<file path="src/rtl/tdm_demux_1_4_b4.sv">
// tdm_demux_1_4_b4
//   Registered 1-to-4 demultiplexer. It takes one W-bit beat per cycle and writes it
//   into one of four held output channels. The channel is chosen either by an explicit
//   select or by an internal round-robin slot counter, so a serialised 4-slot TDM stream
//   can be split back into parallel lanes.
//
// Ports
//   clk         rising-edge clock
//   rst         synchronous active-high reset; clears every output register
//   i           input data beat (W bits)
//   s           channel select, used only in addressed mode (mode=0)
//   valid       i carries a real beat this cycle
//   mode        0 = addressed (use s), 1 = auto round-robin (use slot)
//   sync        frame-align pulse; returns the slot counter to 0
//   o0..o3      registered channel outputs; each holds the last value written to it
//   vld         one-hot strobe; vld[k] set means ok was written on the last edge
//   slot        current round-robin slot, which is the channel the next auto beat uses
//   frame_done  single-cycle pulse following the slot-3 beat of an auto frame
//   frame_cnt   count of completed auto frames, wrapping modulo 2^FCNT_W
module tdm_demux_1_4_b4 #(
  parameter int W      = 4,
  parameter int FCNT_W = 8
) (
  input  logic              clk,
  input  logic              rst,
  input  logic [W-1:0]      i,
  input  logic [1:0]        s,
  input  logic              valid,
  input  logic              mode,
  input  logic              sync,
  output logic [W-1:0]      o0,
  output logic [W-1:0]      o1,
  output logic [W-1:0]      o2,
  output logic [W-1:0]      o3,
  output logic [3:0]        vld,
  output logic [1:0]        slot,
  output logic              frame_done,
  output logic [FCNT_W-1:0] frame_cnt
);

  logic [W-1:0]      o_q [4];
  logic [3:0]        vld_q, vld_d;
  logic [1:0]        slot_q, slot_d;
  logic              fd_q, fd_d;
  logic [FCNT_W-1:0] fc_q;
  logic [1:0]        tgt;

  always_comb begin
    // In auto mode, sync re-aligns the frame, so the beat is forced onto channel 0.
    tgt = mode ? slot_q : s;
    if (mode && sync) tgt = '0;

    // With sync set, a beat in auto mode has already consumed slot 0, so the counter
    // moves on to 1. An addressed beat leaves the counter parked at 0.
    slot_d = slot_q;
    if (sync)               slot_d = (valid && mode) ? 2'd1 : 2'd0;
    else if (valid && mode) slot_d = slot_q + 2'd1;

    fd_d = valid && mode && !sync && (slot_q == 2'd3);

    vld_d = '0;
    if (valid) vld_d[tgt] = 1'b1;
  end

  always_ff @(posedge clk) begin
    if (rst) begin
      for (int unsigned k = 0; k < 4; k++) o_q[k] <= '0;
      vld_q  <= '0;
      slot_q <= '0;
      fd_q   <= 1'b0;
      fc_q   <= '0;
    end else begin
      if (valid) o_q[tgt] <= i;
      vld_q  <= vld_d;
      slot_q <= slot_d;
      fd_q   <= fd_d;
      if (fd_d) fc_q <= fc_q + FCNT_W'(1);
    end
  end

  assign o0         = o_q[0];
  assign o1         = o_q[1];
  assign o2         = o_q[2];
  assign o3         = o_q[3];
  assign vld        = vld_q;
  assign slot       = slot_q;
  assign frame_done = fd_q;
  assign frame_cnt  = fc_q;

endmodule

</file>
<file path="config.mk">
export PLATFORM = ihp-sg13g2
export DESIGN_NAME = tdm_demux_1_4_b4
export DESIGN_NICKNAME = d
export VERILOG_FILES = /design/src/rtl/tdm_demux_1_4_b4.sv
export SDC_FILE = /design/constraint.sdc
export NUM_CORES = 1
export LEC_CHECK = 0
export BUFFER_PORTS_ARGS = -buffer_cell sg13g2_buf_2
export CORE_AREA = 22 22 140 120
export DETAILED_ROUTE_END_ITERATION = 6
export DIE_AREA = 0 0 162 142
export GPL_TIMING_DRIVEN = 0
export PLACE_DENSITY = 0.42
export SYNTH_ARGS = -nofsm -noshare
export SYNTH_HDL_FRONTEND = slang
export SYNTH_SLANG_ARGS = --single-unit
</file>
<file path="constraint.sdc">
create_clock -name clk -period 1.1 [get_ports clk]
set_input_delay 0.22 -clock clk [delete_from_list [all_inputs] [get_ports clk]]
set_output_delay 0.22 -clock clk [all_outputs]
set_load 0.005 [all_outputs]
</file>
==> flow_metrics.tcl, run 1 <==
set metrics [dict create \
    h-tree-depth 3 \
    grt_remaining_overflow 0 \
    arrival_ns 1.17 \
    cts_max_path_buffers 2 \
    worst_slew_pin_slew_ns 0.194 \
    synth_area_leaders "dfrbpq_1, mux2_1, nor2b_1" \
    slowest_delay_ns 0.20 \
    drtIter0Drc 28 \
    syn_area_um2 2630 \
    post_layout_nonfiller_instances 223 \
    finalMaxSlewViolations 0 \
    fp.dieH_um 142 \
    insertion_delay_ns 0.22 \
    grt_max_degree 9 \
    grt_pass1_wl_mm 8.45 \
    dpl.cell_count 206 \
    ys_warn_count 1 \
    cts_tree "done" \
    synth_top_area_cell "dfrbpq_1" \
    cts_buffers 9 \
    utilization_pct 31.2 \
    vias_per_cell 4.83 \
    ys_seq_elements 31 \
    grt_pass1_vias 1279 \
    layout-area-overhead-vs-synth_pct 32.3 \
    worstPathMaxFanout 8 \
    hp-start "sync" \
    fmax_mhz 940 \
    crit_path_end_kind "flip-flop" \
    gr-usage-all-layers_pct 3.51 \
    p_leak_nw 486 \
    fin_crit_ns 1.06 \
    ant_nets 0 \
    drive_gt1_share_pct 26.9 \
    drtPass1Iterations 4 \
    setup_viol 0 \
    yosysSeqAreaShare_pct 57.8 \
    antenna_found_initial 0 \
    crit_start "slot[0]" \
    yosys.cell_types.count 23 \
    fin_crit_sh_pct 96.7 \
    drv_fanout 0 \
    die_w_um 162 \
    hp-class "in -> reg" \
    final_cell_area_um2 3470 \
    path_class "reg -> reg" \
    cts_sinks 31 \
    rsz0062_at_grt "true" \
    syn_inst 131 \
    clk_pin_slew_ns 0.04 \
    rows 25 \
    root_buffer "buf_4" \
    drc_errors 0 \
    path_cells "nand3b_1 -> buf_2 -> buf_8 -> mux2_2 -> nor2b_2 -> mux2_1" \
    r2r_start "slot[0]" \
    io-pin-count 42 \
    syn-mean-instance-area_um2 20.0 \
    hpwl_mm 4.24 \
    timing.critical_path.slowest_stage_cell "dfrbpq_2" \
    fin_nets 235 \
    wl_per_cell_um 24.2 \
    worst_slack_ns 0.0358 \
    vias 1077 \
    core_um2 11100 \
    tap_cells 0 \
    post-place-ws_ns -0.192 \
    worst-path-buf-inv 2 \
    cp-start-kind "flip-flop" \
    max_slew_margin_pct 92.3 \
    required_ns 1.20 \
    max_cap_violations 0 \
    outcome "finished clean" \
    synth_top_area_share_pct 57.8 \
    wl_mm 5.39 \
    initial_core_util_pct 23.6 \
    power.density_nw_per_um2 655 \
    skew_ns 0.00654 \
    antenna_cells 0 \
    vdd_drop_max_mv 3.29 \
    path_delay_family "multiplexers" \
    dpl_cell_area_um2 3240 \
    place_congestion 0.495 \
    hold_buffers 0 \
    dieArea_um2 23000 \
    numPortBuffers 40 \
    hold_viol_final 0 \
]
==> per-stage QoR <==
step                      power (mW)  setup TNS, ns  hold WS (ns)
final                           2.27              0         0.153
after global routing            2.36        -0.0146         0.134
after CTS                       2.30              0         0.143
after global placement          1.71         -0.459         0.316
after detailed placement        1.72          -1.76         0.322
after floorplan                 1.66              0         0.279
==> kinds of logic after synthesis <==
logic type	share of synthesized area [%]
AO/OA/AOI/OAI	0.759
XOR/XNOR	5.53
buffers and inverters	2.90
flip-flops	57.8
multiplexers	11.8
other	0.276
AND/OR/NAND/NOR	20.9
==> synth_stat cells, drive strengths merged <==
cell type,instances
a22oi,1
buf,5
dfrbpq,31
inv,4
mux2,17
nand2,4
nand2b,4
nand3,1
nand3b,3
nand4,2
nor2,15
nor2b,24
nor3,6
nor4,2
o21ai,1
tiehi,1
xnor2,8
xor2,2
==> state kept, by name (all words and copies together) (netlist names) <==
| register | flops |
|---|---|
| frame_cnt | 8 |
| frame_done | 1 |
| o_q | 16 |
| slot | 2 |
| vld | 4 |
==> report_power, final <==
part	total (mW)	switching, mW	internal, mW
Clock	0.572	0.270	0.301
Combinational	0.137	0.0668	0.0705
Sequential	1.57	0.00757	1.56
==> repair_timing <==
action,CTS,global route
pin swaps,0,2
resized for setup,4,2
setup buffers,1,6
setup endpoints to repair,6,13
==> layout make-up <==
class	count	area (µm²)
buffer	5	54.4
timing repair buffer	52	490
sequential	31	1520
inverter	4	21.8
clock buffer	9	131
multi-input combinational	90	1020
clock inverter	1	5.44
tie	31	225
fill	768	7640
==> layer usage <==
layer,track usage (%),wire length (µm),share of wire [%],vias to the layer above
Metal5,0,0,0,-
Metal4,0,33,0.61,0
Metal3,5.68,2450,45,4
Metal2,8.75,2910,54,465
Metal1,-,-,-,608
==> cells in the final DEF, fill, tap and decap left out, types with 3 or more instances in the layout <==
master    count
nor2b_1      22
inv_1         5
mux2_1       16
buf_4        10
xnor2_1       8
nand2_1       4
buf_8         3
nand3b_1      3
nor2_1       14
tiehi        31
nand2b_1      4
buf_2        41
dfrbpq_1     29
nor3_1        6
buf_1        12
==> final timing paths <==
check / cells after the start / slack [ns] / end
worst max register to register: 6 / 0.04 / o_q[3][2]
worst min register to register: 2 / 0.33 / frame_cnt[7]
worst max-delay path: 6 / 0.04 / o_q[3][2]
worst min-delay path: 2 / 0.15 / slot[1]
No activity file was read; power rests on OpenSTA's default activity.
==> run 2: changes to the inputs <==
--- a/config.mk
+++ b/config.mk
@@ -11,6 +11,7 @@
 export DIE_AREA = 0 0 162 142
 export GPL_TIMING_DRIVEN = 0
 export PLACE_DENSITY = 0.42
+export RECOVER_POWER = 100
 export SYNTH_ARGS = -nofsm -noshare
 export SYNTH_HDL_FRONTEND = slang
 export SYNTH_SLANG_ARGS = --single-unit
==> run 2 against run 1 <==
  * Critical path depth unchanged
  * Die area unchanged
  * Non-clock buffer count unchanged
  * Combinational power about the same
  * Final cell count unchanged
  * Via count down 0.28%
  * Flip-flop and latch count unchanged
  * Global-route usage unchanged
  * Utilization down 0.065 points
  * Largest power group unchanged
==> flow_metrics.tcl, run 2 (same netlist as run 1, synthesis figures left out) <==
set metrics [dict create \
    outcome "finished clean" \
    hold_viol_final 0 \
    worst_slack_ns 0.0358 \
    rows 25 \
    layout-area-overhead-vs-synth_pct 32.0 \
    grt_remaining_overflow 0 \
    required_ns 1.20 \
    place_congestion 0.495 \
    utilization_pct 31.2 \
    timing.critical_path.slowest_stage_cell "dfrbpq_2" \
    drtIter0Drc 27 \
    vias 1074 \
    p_leak_nw 487 \
    h-tree-depth 3 \
    drive_gt1_share_pct 25.1 \
    die_w_um 162 \
    fin_nets 235 \
    grt_pass1_vias 1279 \
    cp-start-kind "flip-flop" \
    arrival_ns 1.17 \
    fp.dieH_um 142 \
    path_class "reg -> reg" \
    reg2regPathDepth 6 \
    cts_tree "done" \
    clk_pin_slew_ns 0.04 \
    initial_core_util_pct 23.6 \
    skew_ns 0.00654 \
    hp-class "in -> reg" \
    hpwl_mm 4.24 \
    core_um2 11100 \
    tap_cells 0 \
    fillers 768 \
    setup_viol 0 \
    antenna_cells 0 \
    worst_slew_pin_slew_ns 0.194 \
    fmax_mhz 940 \
    grt_pass1_wl_mm 8.45 \
    drc_errors 0 \
    hold_end "slot[1]" \
    layout_commonest_cell "buf_2" \
    fin_crit_sh_pct 96.7 \
    vias_per_cell 4.82 \
    drv_fanout 0 \
    numPortBuffers 40 \
    drtPass1Iterations 4 \
    dpl_cell_area_um2 3240 \
    largest_register_ffs 16 \
    slowest_delay_ns 0.20 \
    finalMaxSlewViolations 0 \
    wl_per_cell_um 24.2 \
    seqCellArea_um2 1520 \
    final_cell_area_um2 3470 \
    io-pin-count 42 \
    whs_path_depth 2 \
    fin_crit_ns 1.06 \
    gr-usage-all-layers_pct 3.51 \
    dieArea_um2 23000 \
    ant_nets 0 \
    crit_path_end_kind "flip-flop" \
    root_buffer "buf_4" \
    post-place-ws_ns -0.192 \
    rsz0062_at_grt "true" \
    power_mw 2.27 \
    power.density_nw_per_um2 656 \
    r2r_slack_ns 0.04 \
    grt_max_degree 9 \
    cts_max_path_buffers 2 \
    hp-start "sync" \
    r2r_start "slot[0]" \
    antenna_found_initial 0 \
    reg2reg_to "o_q[3][2]" \
    cts_buffers 9 \
    path_cells "nand3b_1 -> buf_2 -> buf_8 -> mux2_2 -> nor2b_2 -> mux2_1" \
    multiInputGateArea_um2 1020 \
    cts_sinks 31 \
    layout_common_cells "buf_2, tiehi, dfrbpq_1" \
    max_cap_violations 0 \
    max_slew_margin_pct 92.3 \
    wl_mm 5.39 \
    top_register "o_q" \
    hold_buffers 0 \
    vdd_drop_max_mv 3.29 \
    worstPathMaxFanout 8 \
    insertion_delay_ns 0.22 \
]
-- run 2: cell types whose count changed in the layout (fill, tap and decap cells not counted) --
cell   previous run  this run
buf_1            12        16
buf_2            41        37
-- run 2: repair_timing --
action	CTS	global route
endpoints found under the setup margin	6	13
gates resized for setup	4	2
setup buffers	1	6
pin swaps	0	2
-- run 2: routing by layer --
layer	GRT usage [%]	wire length, µm
Metal2	8.75	2910
Metal3	5.68	2450
Metal4	0	33
Metal5	0	0
-- run 2: cell type report --
cell class / count / share of cell area [%]
timing repair buffer: 52 / 13.9
clock buffer: 9 / 3.77
sequential: 31 / 43.9
tie: 31 / 6.49
inverter: 4 / 0.628
buffer: 5 / 1.57
clock inverter: 1 / 0.157
multi-input combinational: 90 / 29.5
-- run 2: worst max-delay path: cells and delay by family (launching register included) --
family                 cells  cell delay, ns
muxes                      2            0.33
and+or+nand+nor            2            0.23
DFF                        1            0.20
buffers and inverters      2            0.18
-- run 2: worst max-delay path by stage --
stage / start / to / slack (ns) / cells after the start
6_report: slot[0] / o_q[3][2] / 0.04 / 6
5_1_grt: slot[0] / o_q[1][3] / -0.005 / 5
4_1_cts: slot[0] / o_q[3][2] / 0.003 / 6
3_5_place_dp: sync / o_q[3][3] / -0.19 / 7
3_3_place_gp: valid / frame_cnt[7] / -0.09 / 5
2_1_floorplan: mode / frame_cnt[5] / 0.12 / 5
-- run 2: metrics by stage --
step	hold WS (ns)	std cells	setup TNS, ns
after global placement	0.316	201	-0.459
after detailed placement	0.322	206	-1.76
after global routing	0.134	223	-0.0146
after CTS	0.143	217	0
final	0.153	223	0
after floorplan	0.279	161	0
-- run 2: where the power goes --
group	switching, mW	internal, mW	total [mW]
registers	0.00754	1.56	1.57
clock network	0.270	0.301	0.572
logic	0.0668	0.0697	0.136
total	0.344	1.93	2.27
==> run 3: changes to the inputs <==
--- a/config.mk
+++ b/config.mk
@@ -5,10 +5,11 @@
 export SDC_FILE = /design/constraint.sdc
 export NUM_CORES = 1
 export LEC_CHECK = 0
+export ABC_AREA = 1
 export BUFFER_PORTS_ARGS = -buffer_cell sg13g2_buf_2
-export CORE_AREA = 22 22 140 120
+export CORE_AREA = 22 22 137 118
 export DETAILED_ROUTE_END_ITERATION = 6
-export DIE_AREA = 0 0 162 142
+export DIE_AREA = 0 0 159 140
 export GPL_TIMING_DRIVEN = 0
 export PLACE_DENSITY = 0.42
 export RECOVER_POWER = 100
==> run 3 against run 2 <==
  * Final cell count grew 7.2%
  * Critical path depth fell by 1
  * Die area fell by 3.2%
  * Wire length rose by 0.50%
  * Global-route usage rose by 0.099 points
  * Maximum frequency rose by 5.6%
  * Sequential share of layout area rose by 2.9 points
  * Utilization fell by 1.2 points
  * Register-to-register slack gained 0.06 ns
  * Clock-buffer cell count unchanged
  * First-iteration DRC count grew to 2.5 times the previous value
  * Clock power rose by 2%
  * Critical endpoint is now frame_cnt[7]
  * Highest routed layer unchanged
==> flow_metrics.tcl, run 3 <==
set metrics [dict create \
    layout_commonest_cell "nand2_1" \
    die_w_um 159 \
    cts_max_path_buffers 2 \
    ys_dominant_reg_cell "dfrbpq_1" \
    wl_per_cell_um 22.7 \
    hold_viol_final 0 \
    core_um2 10800 \
    layout-area-overhead-vs-synth_pct 30.7 \
    place_congestion 0.482 \
    required_ns 1.21 \
    arrival_ns 1.11 \
    grt_remaining_overflow 0 \
    path_cells "nand3_1 -> nor3_2 -> nand3_1 -> nand2b_1 -> nor2b_1" \
    dieArea_um2 22300 \
    power_mw 2.25 \
    worst_slew_pin_slew_ns 0.203 \
    drtPass1Iterations 4 \
    crit_path_end_kind "flip-flop" \
    h-tree-depth 3 \
    ant_nets 0 \
    vias_per_cell 4.69 \
    cts_buffers 9 \
    wl_mm 5.41 \
    tap_cells 0 \
    ys_seq_elements 31 \
    fin_crit_sh_pct 91.7 \
    reg2reg_to "frame_cnt[7]" \
    synth_top_area_share_pct 61.1 \
    insertion_delay_ns 0.22 \
    top_register "o_q" \
    max_slew_margin_pct 91.9 \
    drtIter0Drc 68 \
    layout_common_cells "nand2_1, tiehi, dfrbpq_1" \
    largest_register_ffs 16 \
    worstSetupEndpoint "frame_cnt[7]" \
    finalMaxSlewViolations 0 \
    vdd_drop_max_mv 5.55 \
    synth_area_leaders "dfrbpq_1, nand2_1, nand3_1" \
    p_leak_nw 478 \
    syn_inst 151 \
    cp-start-kind "flip-flop" \
    synthTopCellsByCount "nand2_1, dfrbpq_1, nand3_1, nor2_1, inv_1" \
    critical_path_depth 5 \
    gr-usage-all-layers_pct 3.61 \
    clk_pin_slew_ns 0.04 \
    path_delay_family "simple AND/OR/NAND/NOR gates" \
    crit_start "slot[0]" \
    outcome "finished clean" \
    worstPathMaxFanout 5 \
    skew_ns 0.00516 \
    rows 25 \
    whs_ns 0.135 \
    drv_fanout 0 \
    grt_max_degree 9 \
    timing.critical_path.slowest_stage_cell "nor3_2" \
    r2r_slack_ns 0.09 \
    max_cap_violations 0 \
    yosysSeqAreaShare_pct 61.1 \
    syn_area_um2 2490 \
    hold_buffers 0 \
    fp.dieH_um 140 \
    hpwl_mm 4.26 \
    setup_viol 0 \
    hp-class "in -> reg" \
    r2r_start "slot[0]" \
    power.density_nw_per_um2 692 \
    fin_crit_ns 1.01 \
    grt_pass1_vias 1208 \
    hp-start "rst" \
    drc_errors 0 \
    antenna_found_initial 0 \
    root_buffer "buf_4" \
    vias 1122 \
    cts_sinks 31 \
    cts_tree "done" \
    fin_nets 251 \
    reg2regPathDepth 5 \
    grt_pass1_wl_mm 8.29 \
    syn-mean-instance-area_um2 16.5 \
    fmax_mhz 992 \
    metal2_length_mm 2.88 \
    rsz0062_at_grt "true" \
    yosysMostFrequentCell "nand2_1" \
    worst-path-buf-inv 0 \
    wl_metal4_um 21 \
    metal3_wirelength_mm 2.51 \
    utilization_pct 30.0 \
    drive_gt1_share_pct 17.6 \
    cpMostUsedCell "nand3_1" \
    yosys.cell_types.count 21 \
    antenna_cells 0 \
    numPortBuffers 40 \
    initial_core_util_pct 22.9 \
    path_class "reg -> reg" \
    ys_warn_count 1 \
    slowest_delay_ns 0.21 \
    synth_top_area_cell "dfrbpq_1" \
    io-pin-count 42 \
]
run 3: cell types whose count changed in the layout (fill, tap and decap cells not counted), moves of 4 or more:
cell,before,now
nand2_1,4,40
nand3_1,1,20
buf_2,37,21
mux2_1,16,0
nor2b_1,22,6
buf_1,16,29
xnor2_1,8,0
inv_1,5,11
a21oi_1,0,4
nor2_1,14,10
run 3: kinds of logic (layout without fill, tap and decap cells):
family,Yosys count,count (layout),share of synthesized area (%)
AOI/OAI and AO/OA,6,6,2.19
buffers and inverters,16,74,4.16
DFF,31,31,61.1
other,1,31,0.292
and+or+nand+nor,97,97,32.3
run 3: layer usage:
metal | share of wire, % | global-route usage, %
Metal2 | 53 | 8.63
Metal3 | 46 | 6.12
Metal4 | 0.39 | 0
Metal5 | 0 | 0
run 3: where the power goes:
group / total (mW) / switching, mW / internal [mW]
clock network: 0.582 / 0.280 / 0.301
logic: 0.102 / 0.0643 / 0.0374
registers: 1.56 / 0.00680 / 1.56
total: 2.25 / 0.352 / 1.90
run 3: metrics by stage:
step	cells	TNS (ns)	cell area, µm²	worst slack, ns
finish	239	0	3250	0.0918
global route	239	-0.0185	3250	-0.0185
CTS	236	-0.00263	3250	-0.00263
detailed placement	224	-5.22	3090	-0.389
global placement	221	-2.20	3070	-0.149
floorplan	181	0	2700	0.161
run 3: worst min-delay path by stage:
stage | end | slack, ns | cells past startpoint
6_report | frame_cnt[3] | 0.14 | 2
5_1_grt | frame_cnt[3] | 0.12 | 2
4_1_cts | frame_cnt[3] | 0.13 | 2
3_5_place_dp | o_q[2][3] | 0.28 | 2
3_3_place_gp | o_q[0][0] | 0.28 | 2
2_1_floorplan | slot[1] | 0.28 | 1
run 3: cell type report:
| class | count | area (µm²) |
|---|---|---|
| Multi-Input combinational cell | 103 | 871 |
| Sequential cell | 31 | 1520 |
| Buffer | 3 | 25.4 |
| Tie cell | 31 | 225 |
| Timing Repair Buffer | 48 | 390 |
| Clock buffer | 9 | 131 |
| Inverter | 13 | 79.8 |
| Clock inverter | 1 | 5.44 |
| Fill cell | 765 | 7590 |
run 3: repair_timing:
item / in CTS / in global routing
gates resized for setup: 4 / 6
setup endpoints to repair: 18 / 19
cloned: 0 / 0
setup buffers: 2 / 3
pin swaps: 2 / 3
